--- src/rtl/seg7_pkg.sv ---
// Shared constants for the seven-segment scan driver: glyph table, BCD sizing
// and the converter state encoding.
package seg7_pkg;

  localparam int NUM_DIGITS = 8;
  localparam int BCD_W      = 32;
  localparam int MAX_VAL    = 99_999_999;

  // Glyphs are active-high {g,f,e,d,c,b,a}; output polarity is applied at the pins.
  localparam logic [6:0] GLYPH_0     = 7'b0111111;
  localparam logic [6:0] GLYPH_1     = 7'b0000110;
  localparam logic [6:0] GLYPH_2     = 7'b1011011;
  localparam logic [6:0] GLYPH_3     = 7'b1001111;
  localparam logic [6:0] GLYPH_4     = 7'b1100110;
  localparam logic [6:0] GLYPH_5     = 7'b1101101;
  localparam logic [6:0] GLYPH_6     = 7'b1111101;
  localparam logic [6:0] GLYPH_7     = 7'b0000111;
  localparam logic [6:0] GLYPH_8     = 7'b1111111;
  localparam logic [6:0] GLYPH_9     = 7'b1101111;
  localparam logic [6:0] GLYPH_DASH  = 7'b1000000;
  localparam logic [6:0] GLYPH_BLANK = 7'b0000000;

  typedef enum logic [1:0] {
    ST_IDLE,
    ST_SHIFT,
    ST_DONE
  } conv_state_t;

  function automatic logic [6:0] glyph(input logic [3:0] nib);
    case (nib)
      4'd0:    glyph = GLYPH_0;
      4'd1:    glyph = GLYPH_1;
      4'd2:    glyph = GLYPH_2;
      4'd3:    glyph = GLYPH_3;
      4'd4:    glyph = GLYPH_4;
      4'd5:    glyph = GLYPH_5;
      4'd6:    glyph = GLYPH_6;
      4'd7:    glyph = GLYPH_7;
      4'd8:    glyph = GLYPH_8;
      4'd9:    glyph = GLYPH_9;
      default: glyph = GLYPH_BLANK;
    endcase
  endfunction

endpackage

--- src/rtl/bin2bcd_seq.sv ---
// Sequential double-dabble converter: one shift/adjust iteration per cycle,
// out-of-range inputs bypass the shift phase and flag overflow.
module bin2bcd_seq
  import seg7_pkg::*;
#(
  parameter int BIN_W = 27
) (
  input  logic             clk,
  input  logic             rst,
  input  logic             start,
  input  logic [BIN_W-1:0] value,
  output logic             busy,
  output logic             done,
  output logic             overflow,
  output logic [BCD_W-1:0] bcd
);

  localparam int CNT_W = $clog2(BIN_W + 1);

  conv_state_t      state;
  logic [BIN_W-1:0] bin_sr;
  logic [BCD_W-1:0] bcd_acc;
  logic [BCD_W-1:0] bcd_adj;
  logic [CNT_W-1:0] cnt;
  logic             ovf_reg;

  genvar gi;
  generate
    for (gi = 0; gi < BCD_W / 4; gi++) begin : g_adj
      assign bcd_adj[4*gi +: 4] = (bcd_acc[4*gi +: 4] >= 4'd5) ?
                                  bcd_acc[4*gi +: 4] + 4'd3 : bcd_acc[4*gi +: 4];
    end
  endgenerate

  always_ff @(posedge clk or negedge rst) begin
    if (!rst) begin
      state   <= ST_IDLE;
      bin_sr  <= '0;
      bcd_acc <= '0;
      cnt     <= '0;
      ovf_reg <= 1'b0;
    end else begin
      case (state)
        ST_IDLE: begin
          if (start) begin
            bin_sr  <= value;
            bcd_acc <= '0;
            cnt     <= '0;
            if (value > BIN_W'(MAX_VAL)) begin
              ovf_reg <= 1'b1;
              state   <= ST_DONE;
            end else begin
              ovf_reg <= 1'b0;
              state   <= ST_SHIFT;
            end
          end
        end
        ST_SHIFT: begin
          bcd_acc <= {bcd_adj[BCD_W-2:0], bin_sr[BIN_W-1]};
          bin_sr  <= bin_sr << 1;
          cnt     <= cnt + 1'b1;
          if (cnt == CNT_W'(BIN_W - 1)) state <= ST_DONE;
        end
        default: state <= ST_IDLE;
      endcase
    end
  end

  assign busy     = (state != ST_IDLE);
  assign done     = (state == ST_DONE);
  assign overflow = ovf_reg;
  assign bcd      = bcd_acc;

endmodule

--- src/rtl/seg7_scan_driver.sv ---
// Eight-digit scanned display driver: buffers converted BCD, commits it on the
// 7->0 scan wrap, and decodes the selected digit into registered pin levels.
module seg7_scan_driver
  import seg7_pkg::*;
#(
  parameter int BIN_W      = 27,
  parameter int DIGITS     = 8,
  parameter bit ACTIVE_LOW = 1
) (
  input  logic              clk,
  input  logic              rst,
  input  logic [2:0]        dig_id,
  input  logic [BIN_W-1:0]  value_bin,
  input  logic              value_valid,
  input  logic [DIGITS-1:0] dp_mask,
  input  logic              blank_lz,
  output logic [DIGITS-1:0] an,
  output logic [6:0]        seg,
  output logic              dp,
  output logic              busy,
  output logic              frame_sync
);

  localparam logic POL = ACTIVE_LOW;

  logic [BIN_W-1:0]  req_val;
  logic              req_full;
  logic [BCD_W-1:0]  pend_buf;
  logic              pend_ovf;
  logic              pend_full;
  logic [BCD_W-1:0]  disp_buf;
  logic              disp_ovf;
  logic [2:0]        prev_dig;

  logic              conv_start;
  logic [BIN_W-1:0]  conv_value;
  logic              conv_done;
  logic              conv_ovf;
  logic [BCD_W-1:0]  conv_bcd;
  logic              boundary;
  logic [DIGITS-1:0] zero_above;
  logic              blank_dig;
  logic [3:0]        nib;
  logic [6:0]        glyph_hi;

  // A parked request always wins the idle slot over a fresh strobe.
  assign conv_start = !busy && (req_full || value_valid);
  assign conv_value = req_full ? req_val : value_bin;

  bin2bcd_seq #(.BIN_W(BIN_W)) u_conv (
    .clk      (clk),
    .rst      (rst),
    .start    (conv_start),
    .value    (conv_value),
    .busy     (busy),
    .done     (conv_done),
    .overflow (conv_ovf),
    .bcd      (conv_bcd)
  );

  assign boundary   = (dig_id == 3'd0) && (prev_dig == 3'd7);
  assign frame_sync = boundary && pend_full;

  always_ff @(posedge clk or negedge rst) begin
    if (!rst) begin
      req_val   <= '0;
      req_full  <= 1'b0;
      pend_buf  <= '0;
      pend_ovf  <= 1'b0;
      pend_full <= 1'b0;
      disp_buf  <= '0;
      disp_ovf  <= 1'b0;
      prev_dig  <= 3'd0;
    end else begin
      prev_dig <= dig_id;
      if (value_valid && (busy || req_full)) begin
        req_val  <= value_bin;
        req_full <= 1'b1;
      end else if (!busy && req_full) begin
        req_full <= 1'b0;
      end
      if (frame_sync) begin
        disp_buf  <= pend_buf;
        disp_ovf  <= pend_ovf;
        pend_full <= 1'b0;
      end
      // A result landing on the boundary cycle waits for the next wrap.
      if (conv_done) begin
        pend_buf  <= conv_bcd;
        pend_ovf  <= conv_ovf;
        pend_full <= 1'b1;
      end
    end
  end

  genvar gi;
  generate
    for (gi = 0; gi < DIGITS; gi++) begin : g_lz
      assign zero_above[gi] = (disp_buf[BCD_W-1:4*gi] == '0);
    end
  endgenerate

  assign nib       = disp_buf[4*dig_id +: 4];
  assign blank_dig = blank_lz && !disp_ovf && (dig_id != 3'd0) && zero_above[dig_id];
  assign glyph_hi  = disp_ovf ? GLYPH_DASH : (blank_dig ? GLYPH_BLANK : glyph(nib));

  always_ff @(posedge clk or negedge rst) begin
    if (!rst) begin
      an  <= {DIGITS{POL}};
      seg <= {7{POL}};
      dp  <= POL;
    end else begin
      an  <= (DIGITS'(1) << dig_id) ^ {DIGITS{POL}};
      seg <= glyph_hi ^ {7{POL}};
      dp  <= dp_mask[dig_id] ^ POL;
    end
  end

endmodule

--- config.mk ---
export PLATFORM = asap7
export DESIGN_NAME = seg7_scan_driver
export DESIGN_NICKNAME = d
export VERILOG_FILES = /design/src/rtl/seg7_pkg.sv /design/src/rtl/bin2bcd_seq.sv /design/src/rtl/seg7_scan_driver.sv
export SDC_FILE = /design/constraint.sdc
export NUM_CORES = 1
export LEC_CHECK = 0
export ABC_CLOCK_PERIOD_IN_PS = 640
export BUFFER_PORTS_ARGS = -buffer_cell BUFx4_ASAP7_75t_R
export CAP_MARGIN = 20
export CORE_MARGIN = 0.75
export CORE_UTILIZATION = 60
export CORNER = WC
export CTS_CLUSTER_DIAMETER = 25
export CTS_CLUSTER_SIZE = 8
export DETAILED_ROUTE_END_ITERATION = 8
export GPL_ROUTABILITY_DRIVEN = 1
export HOLD_SLACK_MARGIN = 12.0
export PLACE_DENSITY_LB_ADDON = 0.12
export SETUP_SLACK_MARGIN = 40.0
export SYNTH_ARGS = -nofsm -noshare
export SYNTH_HDL_FRONTEND = slang
export SYNTH_HIERARCHICAL = 1
export SYNTH_MINIMUM_KEEP_SIZE = 0
export SYNTH_SLANG_ARGS = --single-unit
--- constraint.sdc ---
# times in ps, capacitances in fF
create_clock -name clk -period 640 [get_ports clk]
set_input_delay 32 -clock clk [delete_from_list [all_inputs] [get_ports clk]]
set_output_delay 32 -clock clk [all_outputs]
set_load 5 [all_outputs]
======== Yosys cells after proc, flatten, opt, wreduce, memory -nomap -nowiden ========
Memory sizes are Yosys's and may differ from the RTL's.
Cells that the tools add are included.
word-level totals
  flip-flop bits (word level) ............. 181
  bits in latches ......................... 0
  bits in writable memories ............... 0
  memory bits (read-only) ................. 112
  input bits .............................. 42
  output and inout bits ................... 18
  word-level logic and storage cells ...... 107
  memories kept ........................... 1
memory list
  name             words  bits a word  read ports  clocked after memory_dff  write ports  RTL line        RTL
  (no name shown)  16     7            1           0                         0            seg7_pkg.sv:30  case (nib)
cells by class
  add/sub/neg operators ................... 9
  multipliers ............................. 0
  divide/modulo/power cells ............... 0
  $lt $le $gt $ge ......................... 10
  equality and inequality tests ........... 6
  shift operators ......................... 2
  muxes and demuxes ....................... 30
  bitwise logic cells ..................... 3
  reduce and logical (&&, ||, !) cells .... 30
operator list
  kind                                                               count
  one-hot mux 32 bit (2 select lines)                                1
  2-to-1 mux 27 bit                                                  2
  one-hot mux 27 bit (2 select lines)                                1
  greater-or-equal comparator 4 x 3 -> 1 bit, second input constant  8
  logical NOT 32 bit                                                 1
  2-to-1 mux 32 bit                                                  1
  indexed part select 32 x 6 -> 4 bit                                1
  adder 4 x 2 -> 4 bit, second input constant                        7
  logical NOT 28 bit                                                 1
  2-to-1 mux 4 bit                                                   7
  > comparator 27 bit, second input constant                         1
  logical NOT 24 bit                                                 1
  logical NOT 20 bit                                                 1
  logical NOT 16 bit                                                 1
  2-to-1 mux 7 bit                                                   2
  logical NOT 12 bit                                                 1
  one-hot mux 5 bit (2 select lines)                                 1
  logical AND 1 bit                                                  8
  logical NOT 8 bit                                                  1
  NOT 8 bit                                                          1
  nonzero test 2 bit                                                 4
  left shift 1 x 3 -> 8 bit, first input constant                    1
  2-to-1 mux 1 bit                                                   7
  NOT 7 bit                                                          1
  22 further kinds                                                   29

======== Logic depth before layout (Yosys ltp) ========
  word-level depth ........................ 7
  gate-level depth with buffers ........... 10

======== Cells and area by module ========
The synthesis kept the hierarchy.
modules (own cells, without submodules)
  module            times used  cells each  area an instance (sq um)  seq. area each (sq um)
  seg7_scan_driver  1           541         81.590                    43.215
  bin2bcd_seq       1           454         57.722                    25.398

======== Worst setup path after synthesis ========
No wires, ideal clock.
  kind .................................... register -> register
  start ................................... register u_conv.state[1]
  end ..................................... register u_conv.bcd_acc[6] (netlist: u_conv/bcd[6])
  library setup time ...................... 33.3 ps
  arrival ................................. 542.7 ps
  setup slack ............................. 64.1 ps
  stages on the path, launching flop included .. 11
  path buffers ............................ 5
  cell sequence ........................... DFFASRHQNx1 BUFx2 BUFx2 NAND2x1 INVx1 OA21x2 BUFx2 OAI21x1 BUFx2 AO32x1 BUFx2
on the way
  longest elaborated chain between the ends .. 5
  elaborated cells between the ends (all ways) .. 9
RTL lines
  element                          RTL line                RTL
  start, declared                  bin2bcd_seq.sv:20       conv_state_t state;
  start signal, assigned           bin2bcd_seq.sv:37       state <= ST_IDLE;
  start signal, assigned           bin2bcd_seq.sv:51       state <= ST_DONE;
  start signal, assigned           bin2bcd_seq.sv:54       state <= ST_SHIFT;
  nonzero test 2 bit               bin2bcd_seq.sv:69       assign busy = (state != ST_IDLE);
  via busy                         seg7_scan_driver.sv:20  output logic busy,
  logical NOT 1 bit                seg7_scan_driver.sv:47  assign conv_start = !busy && (req_full || value_valid);
  logical AND 1 bit                seg7_scan_driver.sv:47
  via conv_start                   seg7_scan_driver.sv:35  logic conv_start;
  inequality test 2 bit (no line)  -
  AND reduction 2 bit (no line)    -
  end signal, assigned             bin2bcd_seq.sv:59       bcd_acc <= {bcd_adj[BCD_W-2:0], bin_sr[BIN_W-1]};
  end, declared                    bin2bcd_seq.sv:22       logic [BCD_W-1:0] bcd_acc;
The timed path passes the listed nets, and every way through them passes these cells.
A chain may end at the register's enable or synchronous reset.

======== Worst setup path in the final report ========
  start ................................... register pend_full
  end ..................................... output frame_sync
on the way
  longest elaborated chain between the ends .. 1
RTL lines
  element                 RTL line                RTL
  start, declared         seg7_scan_driver.sv:30  logic pend_full;
  start signal, assigned  seg7_scan_driver.sv:70  pend_full <= 1'b0;
  start signal, assigned  seg7_scan_driver.sv:85  pend_full <= 1'b0;
  start signal, assigned  seg7_scan_driver.sv:91  pend_full <= 1'b1;
  logical AND 1 bit       seg7_scan_driver.sv:62  assign frame_sync = boundary && pend_full;
  end, declared           seg7_scan_driver.sv:21  output logic frame_sync
Every way passes these cells.

==> results.md <==
- Drc violations: 0
- Ranking of synthesized cells by area: DFFASRHQNx1 49%, AO21x1 11%, NOR2x1 8.7%, BUFx2 4.1%, OA21x2 3.5%
- Min Hold Slack: roughly 24 ps
- Die Span Y: about 17 microns
- Post-synth top area cell: DFFASRHQNx1
- IO Pins: 60
- Clock skew: approximately 9 ps
- Final period utilization: just under 90%
- Setup Fix Bufs, Post-CTS: 0
- Largest net degree at the start of global routing: 82
- Crit path max fanout: 37
- Clock buffer depth: 2
- Final critical-path required period: between 500 and 600 ps
- Switching power: ~0.0004 W
- TritonCTS clock tree: done
- Final Max Tran Viols: 0
- Critical path cell sequence: OR4x1, OR2x2, INVx4, BUFx4
- Hold Violations, Final: 0
- Core area: about 230 sq um
- Total power divided by cell area: roughly 6300 mW/mm^2
- DRT Pass-1 Iters: 4
- Total GRT Usage: 11.0%
- # nets final: between 1000 and 1500
- Fill count: 1173
- Sinks on Clock Net: approximately 180
- GP Congestion: about 0.57
- Crit path kind: register to primary output
- VDD IR max: between 0.003 and 0.004 V
- Area of the die: 280 sq um
- Synthesis-to-finish area growth: 18.5%
- Startpoint Class: register
- Aggregate global routing overflow: 0
- Cell-internal power: 0.000640 W
- WL final: about 2.5 mm
- Clock share of power: roughly a fifth
- Slew @ Worst Pin: about 250 ps
- Clk slew on worst S/H paths: between 20 and 30 ps
- Seq pwr share: a little under two fifths
- Iter 0 DRT Violations: 220
- Fmax: roughly 1800 MHz
- Number of CTS-inserted buffers: 17
- First-pass GRT wire length: approximately 4.2 mm
- Maxcap violations: 0
- Post-Layout Cell Count: around 1400
- Clk root buf: BUFx4
- Placed Cells: between 1000 and 1500
- Mean post-synth cell area: about 0.14 sq um
- Cell variety after synth: 37
- Post-layout util: 71.7%
- Worst Path Required: ~610 ps
- Comb power frac: between 40 and 50%
- RSZ-0062 raised after global routing: no
- Leak: about 1600 nW
- Worst min path class: input pin to register
- Antenna viol nets, final: 0
- Endpoints failing setup: 0
- Buffers on Ports: 59
- Via/cell ratio: ~6.9
- Sequential area share after synthesis: around half
- Top cell type's share of synthesized area: roughly half
- Critical path's slowest cell: DFFASRHQNx1
- Slew HR: between 20% and 30%
- Via count: around 9700
- Ys Warns: 33
- Async SR Flop Fraction: 100%
- Worst path arrival time: around 530 ps
- Outcome: complete, no violations
- Most frequent cells in the layout: 181 x DFFASRHQNx1, 181 x TIEHIx1, 173 x AO21x1
- Initial Util: 60.5%
- Later-pin clock latency in the skew report: roughly 130 ps
- Post-Route Setup TNS: 0 ps
- Critical path's largest stage delay: roughly 100 ps
- Synthesized cell area: 139 sq um
- Diodes inserted: 0
- Vias in the first global route: around 8900
- Main flop type after synthesis: DFFASRHQNx1
- H-tree Lvls: 4
- Cell Rows: 56
- Die width: approximately 17 microns
- HPWL Detailed: between 1.5 and 2 mm
- Critical Path Sink Type: primary output
- Fraction of layout cells with a size suffix above 1: 27.6%
- Sw Share: 38.7%
- Synth Instances: 995
- Routed wire length per instance: around 1.8 microns
- Synth Register Bits: roughly 180
layer usage:
metal	up-vias	share of wire [%]	routed length, microns	track usage (%)
M1	3692	-	-	-
M2	5424	39	972	28.4
M3	516	50	1240	21.8
M4	63	8.4	209	2.30
M5	0	2.1	51	2.10
M6	0	0	0	0
M7	-	0	0	0
kinds of logic (layout without fill, tap and decap cells):
group | count (synthesis) | after routing | synth area share (%)
adder cells (fa/ha/maj) | 1 | 1 | 0.0942
buffers and inverters | 192 | 317 | 8.07
flip-flops | 181 | 181 | 49.3
AND/OR/NAND/NOR | 296 | 296 | 19.0
XOR/XNOR | 8 | 8 | 0.921
other | 2 | 181 | 0.0628
AO/OA/AOI/OAI | 315 | 315 | 22.6
worst max-delay path: cells and delay by family, from the launching register on:
family / cells / cell delay [ps]
buffers and inverters: 2 / 148
flip-flops: 1 / 104
AND/OR/NAND/NOR: 2 / 141
area by class of cell:
cell class / instances / area [sq um] / share of cell area, %
clock buffer: 20 / 3.82 / 2.31
clock inverter: 12 / 2.17 / 1.32
inverter: 106 / 4.74 / 2.87
multi-input combinational: 620 / 59.4 / 36.0
sequential: 181 / 68.6 / 41.6
tap: 112 / 3.27 / 1.98
tie: 181 / 7.92 / 4.80
timing repair buffer: 179 / 15.2 / 9.20
cell usage after synthesis, drive strengths merged (10+ instances only):
cell / number
DFFASRHQN: 181
AO21: 173
NOR2: 138
INV: 106
BUF: 86
AND2: 53
OA21: 48
AND3: 40
AOI21: 34
NAND2: 28
AO32: 24
OA211: 18
OR3: 12
AND4: 10
final timing paths:
check / endpoint / slack, ps / startpoint / cells after the start
max in group asynchronous: an[1]$_DFF_PN1_ / 517 / rst / 5
worst min register to register: disp_buf[1]$_DFFE_PN0P_ / 84 / pend_buf[1]$_DFFE_PN0P_ / 1
min in group asynchronous: req_val[4]$_DFFE_PN0P_ / 26 / rst / 5
worst min-delay path: req_val[4]$_DFFE_PN0P_ / 24 / value_bin[4] / 5
worst max-delay path: frame_sync / 80 / pend_full$_DFFE_PN0P_ / 4
worst max register to register: u_conv/state[1]$_DFFE_PN0P_ / 120 / req_full$_DFFE_PN0P_ / 7
state kept, by name, indices dropped and copies added, names as in the netlist:
signal	cells
prev_dig	3
disp_ovf	1
req_val	27
u_conv/cnt	5
pend_ovf	1
seg	7
u_conv/overflow	1
u_conv/bcd	32
req_full	1
u_conv/bin_sr	27
pend_full	1
pend_buf	32
disp_buf	32
an	8
u_conv/state	2
dp	1
power by group through the flow:
stage / sequential (W) / combinational, W / clock (W)
finish: 0.000390 / 0.000441 / 0.000215
global route: 0.000395 / 0.000465 / 0.000224
CTS: 0.000389 / 0.000439 / 0.000216
detailed placement: 0.000394 / 0.000415 / 0
global placement: 0.000393 / 0.000411 / 0
floorplan: 0.000381 / 0.000387 / 0
metrics by stage:
step | setup WS (ps) | instance area [sq um] | total power, W
floorplan | 64.1 | 147 | 0.000768
global placement | 135 | 151 | 0.000804
detailed placement | 131 | 151 | 0.000809
CTS | 57.1 | 165 | 0.00104
global route | 59.2 | 165 | 0.00108
finish | 80.2 | 165 | 0.00105
repair_timing:
item,4_1_cts,5_1_grt
hold buffers,105,0
endpoints found under the setup margin,0,1
hold endpoints to repair,109,0
Power figures use the tool's default switching activity.
